[src/rtl/sensors_pkg.sv]
// Shared widths, defaults and FSM encoding for the sensor scan controller.
package sensors_pkg;

  localparam int unsigned NR_SENSORS       = 200;
  localparam int unsigned DATA_W           = 8;
  localparam int unsigned SUM_W            = 16;
  localparam int unsigned CNT_W            = 8;
  localparam int unsigned IDX_W            = 8;
  localparam int unsigned TMO_W            = 8;
  localparam int unsigned SCAN_TIMEOUT_DEF = 15;

  typedef enum logic [1:0] {
    ST_IDLE = 2'd0,
    ST_SCAN = 2'd1,
    ST_REQ  = 2'd2,
    ST_DONE = 2'd3
  } scan_state_e;

endpackage

[src/rtl/sensors_accumulator.sv]
// Temperature sum and active-sensor count registers.
// The next-state values are exported so results can be published on the final edge.
module sensors_accumulator
  import sensors_pkg::*;
(
  input  logic              clk_i,
  input  logic              rst_i,
  input  logic              clear_i,
  input  logic              add_en_i,
  input  logic [DATA_W-1:0] data_i,
  output logic [SUM_W-1:0]  sum_nxt_c_o,
  output logic [CNT_W-1:0]  cnt_nxt_c_o
);

  logic [SUM_W-1:0] sum_q, sum_d;
  logic [CNT_W-1:0] cnt_q, cnt_d;

  always_comb begin
    sum_d = sum_q;
    cnt_d = cnt_q;
    if (clear_i) begin
      sum_d = '0;
      cnt_d = '0;
    end else if (add_en_i) begin
      sum_d = sum_q + SUM_W'(data_i);
      cnt_d = cnt_q + CNT_W'(1);
    end
  end

  always_ff @(posedge clk_i) begin
    if (rst_i) begin
      sum_q <= '0;
      cnt_q <= '0;
    end else begin
      sum_q <= sum_d;
      cnt_q <= cnt_d;
    end
  end

  assign sum_nxt_c_o = sum_d;
  assign cnt_nxt_c_o = cnt_d;

endmodule

[src/rtl/sensors_scan_ctrl.sv]
// Sequential sensor scan: one shared req/ack read port, one adder, results
// published with a one-cycle done pulse.
module sensors_scan_ctrl
  import sensors_pkg::*;
#(
  parameter int unsigned width   = NR_SENSORS,
  parameter int unsigned TIMEOUT = SCAN_TIMEOUT_DEF
) (
  input  logic              clk_i,
  input  logic              rst_i,
  input  logic              start_i,
  input  logic [width-1:0]  sensors_en_i,
  output logic [IDX_W-1:0]  sensor_sel_o,
  output logic              sensor_rd_o,
  input  logic              sensor_ack_i,
  input  logic [DATA_W-1:0] sensor_data_i,
  output logic              busy_o,
  output logic              done_o,
  output logic [SUM_W-1:0]  temp_sum_o,
  output logic [CNT_W-1:0]  nr_active_sensors_o,
  output logic              timeout_err_o
);

  localparam logic [IDX_W-1:0] LAST_IDX = IDX_W'(width - 1);
  localparam logic [TMO_W-1:0] TMO_LAST = TMO_W'(TIMEOUT - 1);

  scan_state_e      state_q, state_d;
  logic [width-1:0] en_q, en_d;
  logic [IDX_W-1:0] idx_q, idx_d;
  logic [TMO_W-1:0] tmo_q, tmo_d;
  logic             err_q, err_d;
  logic [IDX_W-1:0] sel_q, sel_d;
  logic             rd_q, rd_d;
  logic             busy_q, busy_d;
  logic             done_q, done_d;
  logic [SUM_W-1:0] sum_out_q, sum_out_d;
  logic [CNT_W-1:0] cnt_out_q, cnt_out_d;
  logic             tmo_err_q, tmo_err_d;

  logic             acc_clear, acc_add, advance;
  logic [SUM_W-1:0] acc_sum_nxt;
  logic [CNT_W-1:0] acc_cnt_nxt;

  sensors_accumulator u_acc (
    .clk_i       (clk_i),
    .rst_i       (rst_i),
    .clear_i     (acc_clear),
    .add_en_i    (acc_add),
    .data_i      (sensor_data_i),
    .sum_nxt_c_o (acc_sum_nxt),
    .cnt_nxt_c_o (acc_cnt_nxt)
  );

  // Next-state and registered-output logic
  always_comb begin
    state_d   = state_q;
    en_d      = en_q;
    idx_d     = idx_q;
    tmo_d     = tmo_q;
    err_d     = err_q;
    sel_d     = sel_q;
    rd_d      = rd_q;
    sum_out_d = sum_out_q;
    cnt_out_d = cnt_out_q;
    tmo_err_d = tmo_err_q;
    acc_clear = 1'b0;
    acc_add   = 1'b0;
    advance   = 1'b0;

    unique case (state_q)
      ST_IDLE: begin
        if (start_i) begin
          en_d      = sensors_en_i;
          idx_d     = '0;
          err_d     = 1'b0;
          acc_clear = 1'b1;
          state_d   = ST_SCAN;
        end
      end
      ST_SCAN: begin
        if (en_q[idx_q]) begin
          sel_d   = idx_q;
          rd_d    = 1'b1;
          tmo_d   = '0;
          state_d = ST_REQ;
        end else begin
          advance = 1'b1;
        end
      end
      ST_REQ: begin
        // Ack takes priority over a coincident timeout
        if (sensor_ack_i) begin
          acc_add = 1'b1;
          rd_d    = 1'b0;
          advance = 1'b1;
        end else if (tmo_q == TMO_LAST) begin
          err_d   = 1'b1;
          rd_d    = 1'b0;
          advance = 1'b1;
        end else begin
          tmo_d = tmo_q + TMO_W'(1);
        end
      end
      ST_DONE: begin
        state_d = ST_IDLE;
      end
      default: begin
        state_d = ST_IDLE;
      end
    endcase

    if (advance) begin
      if (idx_q == LAST_IDX) begin
        state_d = ST_DONE;
      end else begin
        idx_d   = idx_q + IDX_W'(1);
        state_d = ST_SCAN;
      end
    end

    done_d = (state_d == ST_DONE);
    busy_d = (state_d != ST_IDLE);
    if (done_d) begin
      sum_out_d = acc_sum_nxt;
      cnt_out_d = acc_cnt_nxt;
      tmo_err_d = err_d;
    end
  end

  always_ff @(posedge clk_i) begin
    if (rst_i) begin
      state_q   <= ST_IDLE;
      en_q      <= '0;
      idx_q     <= '0;
      tmo_q     <= '0;
      err_q     <= 1'b0;
      sel_q     <= '0;
      rd_q      <= 1'b0;
      busy_q    <= 1'b0;
      done_q    <= 1'b0;
      sum_out_q <= '0;
      cnt_out_q <= '0;
      tmo_err_q <= 1'b0;
    end else begin
      state_q   <= state_d;
      en_q      <= en_d;
      idx_q     <= idx_d;
      tmo_q     <= tmo_d;
      err_q     <= err_d;
      sel_q     <= sel_d;
      rd_q      <= rd_d;
      busy_q    <= busy_d;
      done_q    <= done_d;
      sum_out_q <= sum_out_d;
      cnt_out_q <= cnt_out_d;
      tmo_err_q <= tmo_err_d;
    end
  end

  assign sensor_sel_o        = sel_q;
  assign sensor_rd_o         = rd_q;
  assign busy_o              = busy_q;
  assign done_o              = done_q;
  assign temp_sum_o          = sum_out_q;
  assign nr_active_sensors_o = cnt_out_q;
  assign timeout_err_o       = tmo_err_q;

endmodule

[config.mk]
export PLATFORM = asap7
export DESIGN_NAME = sensors_scan_ctrl
export DESIGN_NICKNAME = d
export VERILOG_FILES = /design/src/rtl/sensors_pkg.sv /design/src/rtl/sensors_accumulator.sv /design/src/rtl/sensors_scan_ctrl.sv
export SDC_FILE = /design/constraint.sdc
export NUM_CORES = 1
export LEC_CHECK = 0
export ABC_AREA = 1
export BUFFER_PORTS_ARGS = -buffer_cell BUFx2_ASAP7_75t_R
export CAP_MARGIN = 30
export CORE_MARGIN = 1.2
export CORE_UTILIZATION = 53
export CORNER = BC
export DETAILED_ROUTE_END_ITERATION = 16
export GPL_ROUTABILITY_DRIVEN = 0
export GPL_TIMING_DRIVEN = 0
export PLACE_DENSITY = 0.79
export SLEW_MARGIN = 0
export SYNTH_ARGS = -nofsm -noshare
export SYNTH_HDL_FRONTEND = slang
export SYNTH_SLANG_ARGS = --single-unit
[constraint.sdc]
# times in ps, capacitances in fF
create_clock -name clk_i -period 300 [get_ports clk_i]
set_input_delay 30 -clock clk_i [delete_from_list [all_inputs] [get_ports clk_i]]
set_output_delay 30 -clock clk_i [all_outputs]
set_load 5 [all_outputs]
After elaboration in Yosys (flattened, before gate mapping)

Cells that the tools add are included.

Word-level logic and storage cells: 71
Bits in registers: 279
Input port bits: 212

$add $sub $neg: 4
Order comparisons: 1
Multiplexer cells: 35
Eq/ne operators: 10
Reductions and logical operators: 7

Operators by type and width:

| operator            | number |
|---|---|
| $mux 8              | 9 |
| $mux 16             | 2 |
| $add 8x1->8 const B | 3 |
| $add 16x8->16       | 1 |
| $pmux 8 s2          | 1 |
| $mux 1              | 14 |
| $lt 8x9->1 const B  | 1 |
| $bmux 1 s8          | 1 |
| $eq 8x4->1 const B  | 1 |
| $eq 8x8->1 const B  | 1 |
| $mux 2              | 4 |
| $eq 2x2->1 const B  | 3 |
| $ne 2x2->1 const B  | 3 |
| $pmux 1 s2          | 3 |
| $pmux 2 s3          | 1 |
| $reduce_and 2->1    | 2 |
| $reduce_and 4->1    | 1 |
| $reduce_bool 2->1   | 2 |
| $ne 3x3->1 const B  | 1 |
| $reduce_and 3->1    | 1 |
| $eq 2x1->1 const B  | 1 |
| $logic_not 2->1     | 1 |

Longest topological paths before layout

Gate-level depths: netlist (run 1).

Word-level depth: 6
Mapped depth: 19
Mapped depth without buffers: 15

Hierarchy

A second synthesis (run 1) with hierarchy kept.

Cell total of the unflattened synthesis: 1898
Area total of the unflattened synthesis: 235.496 um^2

By module, submodules not included:

| module              | area an instance (um^2) | instances | cells an instance | seq. area each (um^2) |
|---|---|---|---|---|
| sensors_scan_ctrl   | 206.234                 | 1         | 1660              | 74.358 |
| sensors_accumulator | 29.262                  | 1         | 238               | 6.998 |

Worst setup path after synthesis (run 1)

No wires, ideal clock.

Kind: register to register
Start point: register idx_q[0]
End point: register sum_out_q[14] (netlist: temp_sum_o[14])
Arrival: 282.7 ps
Required time: 288.4 ps
Stages on the path, launching flop included: 18
Library setup time: 11.6 ps
Path buffers: 4
Setup slack: 5.7 ps
Clock period less this slack: 294.3 ps
Path through: DFFHQNx1 BUFx6f INVx2 BUFx6f BUFx6f NAND2x1 AOI21x1 AOI21x1 OAI21x1 AOI21x1 NOR3x1 AOI21x1 NAND2x1 NAND3x2 AOI21x1 BUFx4f NAND2x1 AOI21x1

Cells in the longest elaborated chain, start to end: 6
Elaborated cells on any way between the ends: 10
Those cells by class: 2 x eq/ne; 8 x mux

RTL lines:

| element                                  | line                     | RTL |
|---|---|---|
| start: declaration                       | sensors_scan_ctrl.sv:29  | `logic [IDX_W-1:0] idx_q, idx_d;` |
| start signal: assignment                 | sensors_scan_ctrl.sv:147 | `idx_q <= idx_d;` |
| $bmux 1 s8                               | sensors_scan_ctrl.sv:81  | `if (en_q[idx_q]) begin` |
| $mux 1 (not written as such)             | sensors_scan_ctrl.sv:81  |  |
| $mux 2 or $mux 1 (tied branches)         | sensors_scan_ctrl.sv:81  |  |
| $pmux 2 s3 or $pmux 1 s2 (tied branches) | sensors_scan_ctrl.sv:70  | `unique case (state_q)` |
| $mux 2 (*)                               | sensors_scan_ctrl.sv:112 | `if (advance) begin` |
| $eq 2x2->1 (*)                           | sensors_scan_ctrl.sv:121 | `done_d = (state_d == ST_DONE);` |
| end signal: assignment                   | sensors_scan_ctrl.sv:154 | `sum_out_q <= sum_out_d;` |
| end: declaration                         | sensors_scan_ctrl.sv:36  | `logic [SUM_W-1:0] sum_out_q, sum_out_d;` |

Mark *: on every way between the ends. The rest lies on a longest branch, timed or not. The select of a mux whose other input is x is not followed.
A chain may end at the register's enable or synchronous reset.

Worst setup path in the final report (run 1)

Start point: register idx_q[3]
End point: register sum_out_q[2] (netlist: temp_sum_o[2])

The elaborated chain is that of the path after synthesis.

==> results.txt, run 1 <==
The final-report hold violation count came out at 0. The launch instance of the worst register-to-register path is idx_q[3]$_SDFF_PP0_. The net switching power of the design came out at 1840 uW.

The relative slew slack is 64.5%. The fmax came out at 3.18 GHz. After detailed routing, the number of remaining DRC violations is 0.

Averaged over all synthesized cells, the footprint is 0.123 sq um. For this run, the number of Yosys warnings is 1. The count of cells along the worst hold path is 4. The setup slack after layout is -14.2 ps. The initial standard-cell utilization of the core is 53.7%.

The average wire per cell in the routed design is 2.35 microns. The TritonCTS clock tree is built. The share of synthesized area occupied by flip-flops and latches is 35.8%. The sequential power share is 34.8%. The synthesized instance count is 1,845.

Cells with a size suffix above 1 make up 53.0% of the layout. The worst setup timing slack at the placement stage is -37.3 ps. The clock network power share is 23.6%. The worst setup path is launched from a flop. The netlist uses 32 different library cells. The maximum fanout along the worst path came out at 10. Setup repair after global routing could not meet its margin everywhere. The count of standard-cell rows came out at 76.

The final critical-path required period is 314 ps. For this block, the initial DRC count from the detailed router was 467. The number of nets with antenna violations after detailed routing came out at 0.

The family of cells with the greatest summed delay on the critical path is buffers and inverters. The overall global routing resource usage is 14.8%. The cell-internal power is 3570 uW. The number of diodes is 0. The biggest area contributor in the post-synthesis netlist is DFFHQNx1. The largest net degree at the start of global routing is 12. The post-route core utilization is 73.2%. The signed area change from the synthesized netlist to the final layout came out at 36.2%. The static leakage is 0.200 uW.

The power after layout is 5410 uW. The total number of vias is 20,700. The filler cell count in the final layout is 1,922.

The total placed instance area came out at 250 sq um. The first-pass GRT wire length came out at 10.0 mm. The total area of multi-input combinational cells is 125 sq um. The overall die area is 534 sq um. The worst register-to-register path has a depth of 14.

The data arrival time at the worst-slack endpoint is 374 ps. The total of flip-flops plus latches after synthesis is 279. Between clock sinks in the finished design, the worst skew comes to 6.25 ps.

The clock sink total came out at 279. Input and output buffers added on the ports amount to 246. The number of setup violations in the final report is 46. The run finished, with violations left. The area of the core came out at 423 sq um.

The number of nets in the layout is 2,968. The final reports fail on negative setup slack. The worst endpoint required time came out at 360 ps. The startpoint of the tightest hold check path is rst_i. The most numerous cell type found on the critical path is OAI21x1. The transition time at the pin with the least slew margin came out at 114 ps. The combined area of all synthesized cells came out at 227 sq um.

The critical path contains buffers and inverters numbering 4 combined. The tool flagged a number of max-cap violations equal to 0. The switching part of the total power came out at 34.0%. The M4 wire length is 793 microns. Ranked by total cell area, the synthesized netlist is headed by DFFHQNx1 36%, AOI21x1 15%, OA21x2 14%, NAND2x1 6.3%, OAI21x1 6.3%. The tightest min-delay check is of the input pin to flop type.

The top-level port count came out at 248. The number of detailed-route iterations in the first pass is 4. The combinational share of power is 41.6%.

The final max-slew violation count is 0. The critical path starts at idx_q[3]$_SDFF_PP0_. The storage element area came out at 81.4 sq um.

CTS placed an instance of BUFx4 at the clock tree root. The worst path uses 105% of the clock period. The critical register-to-register path endpoint is temp_sum_o[2]$_SDFFE_PP0P_. The worst setup path is captured at a flop. The largest individual stage delay along the critical path comes from the cell INVx1. The level count of the clock H-tree is 2. After global routing the overflow that remains totals 0.

The net count of the mapped netlist came out at 2,059. The via count of the first global-routing pass came out at 19,000. For hold timing, the worst endpoint is idx_q[6]$_SDFF_PP0_. The worst voltage drop across the vdd grid is 6.36 mV. The die span in x is 23.1 microns. Clock latency on the worst-skew pair, taken at its later pin, is 75 ps. The worst reg-to-reg setup slack is -14 ps. The worst hold-check slack came out at 4.95 ps. The top layer used by detailed routing is M7.

The final non-filler cell area came out at 310 sq um. The estimated wirelength of the detail-placed design came out at 4.45 mm. The maximum clock insertion buffer count is 3. The total routed wirelength is 6.89 mm. The clock edge transition at the registers on the reported setup and hold paths is 13 ps. The average via count per standard cell is 7.07. The vertical extent of the die is 23.1 microns. The largest incremental delay on the critical path came out at 51 ps. The number of clock buffers added by TritonCTS is 34. The wire length on M3 came out at 3.55 mm.

The share of Yosys cell area claimed by the top area cell type came out at 35.8%. For this block, wires on M2 add up to 2.22 mm. The class of the most critical setup path is flop to flop. The signal on the critical path passes through INVx1, BUFx2, OAI21x1, NOR2x1, OAI21x1, NAND2x1, OAI21x1, AOI21x1, NOR2x1, AOI21x1, BUFx6f, BUFx6f, OAI21x1, AOI21x1.

The power density over cell area is 17,500 nW/um^2.
layer usage:
metal	GRT usage, %	vias to the layer above
M1	-	7874
M2	30.9	10900
M3	32.4	1617
M4	3.76	271
M5	4.04	2
M6	0	2
M7	0.158	-
state kept, by name (all words and copies together) (netlist names):
signal / flops
nr_active_sensors_o: 8
done_o: 1
idx_q: 8
sensor_rd_o: 1
tmo_q: 8
timeout_err_o: 1
u_acc.sum_q: 16
en_q: 200
err_q: 1
u_acc.cnt_q: 8
sensor_sel_o: 8
temp_sum_o: 16
busy_o: 1
state_q: 2
final cells by class:
class,instances,share of cell area [%]
Multi-Input combinational cell,1200,40.4
Clock buffer,57,2.88
Tap cell,152,1.43
Sequential cell,279,26.3
Inverter,225,3.23
Timing Repair Buffer,872,20.9
Buffer,142,4.89
cells in the final DEF (no fill, tap or decap), drive strengths merged, types with 2 or more instances in the layout:
cell type / Yosys / layout
AND2: 50 / 50
AND3: 36 / 36
AND5: 2 / 2
AO21: 71 / 71
AOI21: 288 / 288
BUF: 142 / 1071
DFFHQN: 279 / 279
FA: 2 / 2
INV: 225 / 225
NAND2: 164 / 164
NAND3: 11 / 11
NOR2: 109 / 110
NOR3: 2 / 2
OA21: 314 / 314
OA211: 3 / 3
OAI21: 122 / 122
OR3: 2 / 2
XNOR2: 4 / 4
XOR2: 12 / 12
worst max path at each step:
stage	slack, ps	to	cells after the start
3_3_place_gp	-38	temp_sum_o[6]$_SDFFE_PP0P_	14
5_1_grt	-20	timeout_err_o$_SDFFE_PP0P_	19
4_1_cts	-2	idx_q[1]$_SDFF_PP0_	19
2_1_floorplan	6	temp_sum_o[14]$_SDFFE_PP0P_	17
3_5_place_dp	-37	temp_sum_o[6]$_SDFFE_PP0P_	15
6_report	-14	temp_sum_o[2]$_SDFFE_PP0P_	14
what timing repair did:
action                                  4_1_cts  5_1_grt
setup buffers                                10        3
hold buffers                                465      139
endpoints found under the setup margin       51       54
resized for setup                           113       13
gates cloned                                  9        1
pin swaps                                    13       17
hold endpoints to repair                    206       53
per-stage QoR:
step	cells	setup TNS, ps
global placement	2243	-1496
global route	2927	-843
floorplan	1845	0
CTS	2784	-18.3
detailed placement	2243	-1519
finish	2927	-482
synth_stat cells:
cell and count:
BUFx5 2, BUFx3 27, AOI211x1 1, INVx2 4, AND3x1 36, MAJx2 1
AO22x1 1, AO32x1 1, OA211x2 3, OAI21x1 122, AO21x1 71, AOI21x1 288
OR3x1 2, DFFHQNx1 279, AO221x1 1, NAND2x1 164, NOR2x1 109, NAND3x2 1
AND4x1 1, OA21x2 314, XNOR2x2 4, BUFx4f 8, AND2x2 50, NAND3x1 10
INVx1 221, XOR2x2 12, AND5x1 2, BUFx6f 8, BUFx2 97, FAx1 2
OR4x1 1, NOR3x1 2
cells by family after synthesis:
family,synth area share [%]
DFF,35.8
buffers and inverters,9.53
and+or+nand+nor,15.1
adders and majority gates,0.237
AOI/OAI and AO/OA,38.3
xor gates and xnor gates,1.13
power by group through the flow:
stage	Combinational (uW)	Clock, uW	Sequential (uW)
after floorplan	1480	0	1900
after global placement	1720	0	1920
after detailed placement	1740	0	1920
after CTS	2100	1270	1880
after global routing	2320	1320	1890
final	2250	1280	1880
tightest hold or removal path: cells and delay by family:
family          cells  cell delay, ps
compound gates      1              15
buf+inv             2              37
simple gates        1               6
No activity file was read; power rests on OpenSTA's default activity.
==> run 2, diff against run 1 <==
==> constraint.sdc (replaced) <==
# times in ps, capacitances in fF
create_clock -name clk_i -period 300 [get_ports clk_i]
set_input_delay 60 -clock clk_i [delete_from_list [all_inputs] [get_ports clk_i]]
set_output_delay 60 -clock clk_i [all_outputs]
set_load 5 [all_outputs]
==> run 2 against run 1 <==
  * The flow still finishes with violations (negative setup slack)
  * Largest power group unchanged
  * Highest routed layer is now M5
  * Fmax rose by 0.43%
  * Register-to-register slack barely moved
  * Critical path type unchanged
  * Sequential power barely moved
  * Utilization fell by 7.0 points
==> results.txt, run 2 (synthesis results as in run 1) <==
Run status: finished, violations left (unchanged). Violated checks: negative setup slack (unchanged). The average wire per cell in the routed design came out at 2.43 microns (was 2.35 microns). The worst endpoint required time came to 362 ps (was 360 ps).

The class of the most critical setup path is flop to flop (unchanged). The static leakage is 0.182 uW (was 0.200 uW). The number of nets with antenna violations after detailed routing is 0 (unchanged). The overall global routing resource usage was 13.5% (was 14.8%). The final critical-path required period came to 313 ps (was 314 ps).

The launch instance of the worst register-to-register path is idx_q[0]$_SDFF_PP0_ (was idx_q[3]$_SDFF_PP0_). The clock edge transition at the registers on the reported setup and hold paths is 12 ps (was 13 ps). The power density over cell area came to 18,300 nW/um^2 (was 17,500 nW/um^2).

The count of standard-cell rows is 76 (unchanged). The post-detailed-route DRC marker count is 0 (unchanged). The estimated wirelength of the detail-placed design is 4.45 mm (unchanged). The data arrival time at the worst-slack endpoint came to 374 ps (about the same). The overflow left after global routing is 0 (unchanged). The number of maximum-capacitance constraint violations came out at 0 (unchanged). The count of non-filler cells in the finished layout was 2,522 (was 2,927). The largest net degree at the start of global routing is 12 (unchanged). The first-pass GRT wire length came out at 9.09 mm (was 10.0 mm).

The clock insertion delay at the later pin of the skew report came out at 74 ps (was 75 ps). The maximum clock insertion buffer count was 3 (unchanged). The largest clock skew in the final design is 5.37 ps (was 6.25 ps). The clock sink total came out at 279 (unchanged).

The final-report hold violation count is 0 (unchanged). The overall die area came out at 534 sq um (unchanged). The register bank with the most flops is en_q (unchanged). The DRC violation total after the first TritonRoute iteration was 431 (was 467). The last element of the critical path was temp_sum_o[3]$_SDFFE_PP0P_ (was temp_sum_o[2]$_SDFFE_PP0P_).

The layout cell share with drive strength beyond 1 came out at 45.0% (was 53.0%). The path class of the lowest-slack min-delay path is input pin to flop (unchanged). The total routed wirelength is 6.12 mm (was 6.89 mm). The flip-flop count of the largest register, all copies and words added is 200 (unchanged). The area of the core was 423 sq um (unchanged). The level count of the clock H-tree was 2 (unchanged). The final critical-path share of the clock period came to 104% (was 105%). The via count of the first global-routing pass is 17,000 (was 19,000). The total clock buffers created by CTS was 34 (unchanged). The initial standard-cell utilization of the core is 53.7% (unchanged).

The top-level port count is 248 (unchanged). The filler cell count in the final layout came out at 2,130 (was 1,922). The total number of vias is 18,200 (was 20,700). The maximum fanout along the worst path came out at 6 (was 10). The critical register-to-register path endpoint was temp_sum_o[3]$_SDFFE_PP0P_ (was temp_sum_o[2]$_SDFFE_PP0P_).

The number of setup violations in the final report came out at 52 (was 46). The placed instance count was 2,243 (unchanged). The number of nets in the layout is 2,563 (was 2,968). The post-route core utilization came out at 66.2% (was 73.2%). The transition time at the pin with the least slew margin came out at 112 ps (was 114 ps).

The worst reg-to-reg setup slack is -13 ps (was -14 ps). The fmax is 3.20 GHz (was 3.18 GHz). The capturing element type of the critical path is a flop (unchanged).

The power after layout came out at 5130 uW (was 5410 uW). The startpoint class of the critical path is a flop (unchanged). The number of diodes was 0 (unchanged). The die span in x is 23.1 microns (unchanged). The vertical extent of the die came out at 23.1 microns (unchanged).

The TritonCTS clock tree is built (unchanged). The signed area change from the synthesized netlist to the final layout is 23.2% (was 36.2%). The average via count per standard cell is 7.23 (was 7.07).

The cell chosen for the clock root was BUFx4 (unchanged). The final max-slew violation count came to 0 (unchanged). The commonest non-fill, non-tap cell in the layout is BUFx2 (unchanged). Commonest cells after routing, fill and taps aside: 534 x BUFx2, 314 x OA21x2, 288 x AOI21x1 (was 943 x BUFx2, 314 x OA21x2, 288 x AOI21x1).

The number of cells on the worst reg-to-reg path came out at 19 (was 14). Setup repair after global routing missed its margin: yes (unchanged). The relative slew slack is 65.0% (was 64.5%).

The number of detailed-route iterations in the first pass is 5 (was 4). The total placed instance area was 250 sq um (unchanged). The count of port buffers added during placement is 246 (unchanged). The critical path startpoint is idx_q[0]$_SDFF_PP0_ (was idx_q[3]$_SDFF_PP0_). The final non-filler cell area is 280 sq um (was 310 sq um). The worst voltage drop across the vdd grid came out at 6.11 mV (was 6.36 mV). The worst setup timing slack at the placement stage came to -37.3 ps (unchanged). The setup slack after layout is -12.9 ps (was -14.2 ps).
[run 2: layout make-up]
type	count	area, sq um	share of cell area [%]
timing repair buffer	468	35.4	12.6
inverter	225	10.0	3.58
clock buffer	57	8.92	3.19
tap	152	4.43	1.58
multi-input combinational	1199	125	44.6
sequential	279	81.4	29.0
buffer	142	15.1	5.41
[run 2: layer usage]
layer  part of all wire [%]  wire length [microns]  up-vias  global-route usage, %
M7                        0                      0        -                      0
M6                        0                      0        0                      0
M5                      3.9                    238        0                   3.46
M4                       10                    639      214                   3.28
M3                       51                   3140     1194                   29.2
M2                       34                   2110     9756                   29.2
M1                        -                      -     7064                      -
[run 2: what timing repair did]
item | in CTS | in global routing
endpoints found under the hold margin | 155 | 41
setup buffers | 10 | 5
hold buffers | 155 | 41
cloned | 9 | 2
resized for setup | 113 | 17
pin swaps | 13 | 9
setup endpoints to repair | 51 | 54
[run 2: power by group]
group          switching (uW)  total [uW]  internal [uW]
Combinational            1070        1980            910
Clock                     520        1270            745
Sequential                143        1880           1740
[run 2: critical path, stage by stage (launching register included)]
cell      delay, ps
DFFHQNx1         38
BUFx6f           19
INVx6             8
BUFx6f           17
BUFx12f          16
NAND2x1           9
AOI21x1          10
AOI21x1          11
NAND2x1          16
AOI21x1          14
BUFx3            18
NOR3x1           10
NAND2x1           8
NAND2x1          16
NAND3x2          11
AOI21x1          12
BUFx6f           19
BUFx6f           16
NAND2x1           8
AOI21x1           9
[run 2: through the flow]
stage	hold WS (ps)	setup TNS [ps]
2_1_floorplan	35.1	0
3_3_place_gp	36.1	-1496
3_5_place_dp	36.3	-1519
4_1_cts	0.0118	-18.3
5_1_grt	0.00872	-895
6_report	5.01	-538
[run 2: worst min path at each step]
stage,startpoint,end,slack [ps],cells past startpoint
after detailed placement,sensor_sel_o[5]$_SDFFE_PP0P_,sensor_sel_o[5]$_SDFFE_PP0P_,36,1
final,sensors_en_i[88],en_q[88]$_SDFFE_PP0P_,5,2
after CTS,sensors_en_i[83],en_q[83]$_SDFFE_PP0P_,0.01,2
after global routing,sensors_en_i[88],en_q[88]$_SDFFE_PP0P_,0.009,2
after floorplan,sensor_sel_o[7]$_SDFFE_PP0P_,sensor_sel_o[7]$_SDFFE_PP0P_,35,1
after global placement,sensor_sel_o[6]$_SDFFE_PP0P_,sensor_sel_o[6]$_SDFFE_PP0P_,36,1
==> run 3, diff against run 2 <==
--- a/config.mk
+++ b/config.mk
@@ -6,15 +6,16 @@
 export NUM_CORES = 1
 export LEC_CHECK = 0
 export ABC_AREA = 1
+export ABC_CLOCK_PERIOD_IN_PS = 320
 export BUFFER_PORTS_ARGS = -buffer_cell BUFx2_ASAP7_75t_R
 export CAP_MARGIN = 30
 export CORE_MARGIN = 1.2
-export CORE_UTILIZATION = 53
+export CORE_UTILIZATION = 59
 export CORNER = BC
 export DETAILED_ROUTE_END_ITERATION = 16
 export GPL_ROUTABILITY_DRIVEN = 0
 export GPL_TIMING_DRIVEN = 0
-export PLACE_DENSITY = 0.79
+export PLACE_DENSITY = 0.83
 export SLEW_MARGIN = 0
 export SYNTH_ARGS = -nofsm -noshare
 export SYNTH_HDL_FRONTEND = slang
==> constraint.sdc (replaced) <==
# times in ps, capacitances in fF
create_clock -name clk_i -period 320 [get_ports clk_i]
set_input_delay 64 -clock clk_i [delete_from_list [all_inputs] [get_ports clk_i]]
set_output_delay 64 -clock clk_i [all_outputs]
set_load 5 [all_outputs]
==> run 3 against run 2 <==
  * The run now ends clean
  * Flip-flop and latch count unchanged
  * Worst hold slack improved by 0.24 ps
  * Clock-buffer cell count decreased by 1
  * Critical path depth unchanged
  * Register-to-register slack improved by 15 ps
  * Via count decreased by 3.5%
  * Non-clock buffer count decreased by 168
  * First-iteration DRC count decreased by 56%
  * Power decreased by 8.4%
  * Critical endpoint is now nr_active_sensors_o[4]$_SDFFE_PP0P_
  * Largest power group unchanged
  * Highest routed layer unchanged
==> results.txt, run 3 (synthesis results as in run 1) <==
The via count of the first global-routing pass came to 16,100 (was 17,000). The maximum clock insertion buffer count came out at 3 (unchanged). The count of port buffers added during placement is 246 (unchanged).

The first-pass GRT wire length is 8.53 mm (was 9.09 mm). The power after layout is 4690 uW (was 5130 uW). The level count of the clock H-tree is 2 (unchanged). The capturing element type of the critical path is a flop (unchanged). The largest net degree at the start of global routing came to 13 (was 12).

The slowest cell on the critical path is DFFHQNx1 (unchanged). The worst voltage drop across the vdd grid is 5.10 mV (was 6.11 mV). Crit path cell chain: BUFx6f, INVx4, BUFx6f, BUFx4f, AOI21x1, NAND2x1, AOI21x1, OAI21x1, AOI21x1, OAI21x1, INVx1, OAI21x1, NOR2x1, NOR2x1, AOI21x1, BUFx6f, BUFx6f, OAI21x1, AOI21x1 (was BUFx6f, INVx6, BUFx6f, BUFx12f, NAND2x1, AOI21x1, AOI21x1, NAND2x1, AOI21x1, BUFx3, NOR3x1, NAND2x1, NAND2x1, NAND3x2, AOI21x1, BUFx6f, BUFx6f, NAND2x1, AOI21x1).

The number of nets with antenna violations after detailed routing came to 0 (unchanged). The count of cells along the worst hold path came out at 2 (unchanged). The relative slew slack is 65.2% (was 65.0%). The launch instance of the worst register-to-register path is idx_q[0]$_SDFF_PP0_ (unchanged). The static leakage is 0.172 uW (was 0.182 uW). The TritonCTS clock tree is built (unchanged). The top-level port count came to 248 (unchanged). The maximum fanout along the worst path is 10 (was 6). The number of setup violations in the final report is 0 (was 52). The critical register-to-register path endpoint is nr_active_sensors_o[4]$_SDFFE_PP0P_ (was temp_sum_o[3]$_SDFFE_PP0P_). The worst hold-check slack is 5.25 ps (was 5.01 ps). The number of nets in the layout is 2,395 (was 2,563). The die span in x came out at 22.0 microns (was 23.1 microns). The cell chosen for the clock root is BUFx4 (unchanged). The filler cell count in the final layout is 2,005 (was 2,130). The total clock buffers created by CTS was 34 (unchanged). The most common cell type on the critical path is AOI21x1. The number of cells on the worst reg-to-reg path came out at 19 (unchanged).

Setup repair after global routing missed its margin: yes (unchanged). The flip-flop count of the largest register, all copies and words added is 200 (unchanged). The layout cell share with drive strength beyond 1 came out at 40.7% (was 45.0%). The total area of multi-input combinational cells is 125 sq um (about the same). Commonest cells after routing, fill and taps aside: 376 x BUFx2, 314 x OA21x2, 288 x AOI21x1 (was 534 x BUFx2, 314 x OA21x2, 288 x AOI21x1). The count of standard-cell rows is 72 (was 76). The worst endpoint required time came out at 378 ps (was 362 ps).

The class of the most critical setup path is flop to flop (unchanged). The path class of the lowest-slack min-delay path was input pin to flop (unchanged). The transition time at the pin with the least slew margin came to 111 ps (was 112 ps).

The post-route core utilization came out at 70.0% (was 66.2%). The signed area change from the synthesized netlist to the final layout is 17.0% (was 23.2%). The clock edge transition at the registers on the reported setup and hold paths came out at 13 ps (was 12 ps).

The worst reg-to-reg setup slack is 2 ps (was -13 ps). The number of detailed-route iterations in the first pass is 4 (was 5). The average wire per cell in the routed design came out at 2.48 microns (was 2.43 microns).

The average via count per standard cell is 7.50 (was 7.23). The final critical-path required period was 318 ps (was 313 ps). The final max-slew violation count is 0 (unchanged). The vertical extent of the die was 22.0 microns (was 23.1 microns). The estimated wirelength of the detail-placed design is 4.38 mm (was 4.45 mm). The area of the core came to 380 sq um (was 423 sq um). The startpoint of the tightest hold check path was sensors_en_i[184] (was sensors_en_i[88]). The overall die area is 485 sq um (was 534 sq um). The fmax came out at 3.15 GHz (was 3.20 GHz). The initial standard-cell utilization of the core came to 59.8% (was 53.7%). The sink of the worst hold path is en_q[184]$_SDFFE_PP0P_ (was en_q[88]$_SDFFE_PP0P_). The final-report hold violation count came out at 0 (unchanged).

The total routed wirelength came out at 5.81 mm (was 6.12 mm). The largest incremental delay on the critical path is 39 ps (was 38 ps). The number of maximum-capacitance constraint violations was 0 (unchanged). The post-detailed-route DRC marker count came out at 0 (unchanged). The clock insertion delay at the later pin of the skew report is 74 ps (about the same). The data arrival time at the worst-slack endpoint came to 376 ps (was 374 ps). The final critical-path share of the clock period is 99.2% (was 104%). The startpoint class of the critical path is a flop (unchanged). The total number of vias came out at 17,600 (was 18,200).

The power density over cell area came out at 17,600 nW/um^2 (was 18,300 nW/um^2). The clock sink total came out at 279 (unchanged). The largest clock skew in the final design came out at 6.47 ps (was 5.37 ps). The number of diodes is 0 (unchanged). The commonest non-fill, non-tap cell in the layout is BUFx2 (unchanged). Run status: finished clean (was finished, violations left). The overall global routing resource usage is 13.9% (was 13.5%). The storage element area came out at 81.4 sq um (unchanged). The overflow left after global routing came to 0 (unchanged).

The DRC violation total after the first TritonRoute iteration is 190 (was 431). The register bank with the most flops is en_q (unchanged).
[run 3: critical path, delay by kind of cell (launching register included)]
kind / cells / cell delay (ps)
flip-flops: 1 / 39
AO/OA/AOI/OAI: 9 / 106
buffers and inverters: 7 / 109
AND/OR/NAND/NOR: 3 / 33
[run 3: cell type report]
cell class	instances	area share, %
clock inverters	2	0.0548
multi-input cells	1199	46.8
flip-flops and latches	279	30.6
repair buffers	300	8.50
plain buffers	142	5.52
well taps	144	1.58
clock buffers	56	3.18
inverters	225	3.75
[run 3: repair_timing]
item | in CTS | in global routing
gates cloned | 0 | 8
pin swaps | 0 | 14
setup buffers | 2 | 9
resized for setup | 10 | 87
setup endpoints to repair | 49 | 49
hold buffers | 0 | 35
hold endpoints to repair | 0 | 35
[run 3: layer usage]
metal	GRT usage, %	part of all wire [%]	vias up	routed length, microns
M7	0	0	-	0
M3	29.6	50	1196	2910
M4	3.83	12	228	680
M5	3.85	4.3	0	249
M6	0	0	0	0
M1	-	-	6728	-
M2	30.1	34	9444	1970
[run 3: worst max path at each step]
stage / slack (ps) / to / cells past startpoint / from
3_3_place_gp: -13 / temp_sum_o[6]$_SDFFE_PP0P_ / 15 / idx_q[1]$_SDFF_PP0_
2_1_floorplan: 26 / temp_sum_o[14]$_SDFFE_PP0P_ / 17 / idx_q[0]$_SDFF_PP0_
3_5_place_dp: -15 / temp_sum_o[6]$_SDFFE_PP0P_ / 15 / idx_q[1]$_SDFF_PP0_
5_1_grt: -4 / nr_active_sensors_o[4]$_SDFFE_PP0P_ / 19 / idx_q[0]$_SDFF_PP0_
6_report: 2 / nr_active_sensors_o[4]$_SDFFE_PP0P_ / 19 / idx_q[0]$_SDFF_PP0_
4_1_cts: -3 / idx_q[3]$_SDFF_PP0_ / 16 / idx_q[1]$_SDFF_PP0_
[run 3: where the power goes]
part           internal (uW)  leakage, uW  switching (uW)  total (uW)
Combinational            800        0.119             981        1780
Clock                    663      0.00728             488        1150
Sequential              1630       0.0452             134        1760
Total                   3090        0.172            1600        4690
[run 3: through the flow]
step | TNS [ps] | std cells | setup WS [ps] | cell area [sq um]
2_1_floorplan | 0 | 1845 | 25.7 | 227
3_3_place_gp | -419 | 2235 | -12.8 | 249
3_5_place_dp | -498 | 2235 | -15.5 | 249
4_1_cts | -18.5 | 2295 | -3.33 | 258
5_1_grt | -30.4 | 2347 | -3.88 | 266
6_report | 0 | 2347 | 2.48 | 266
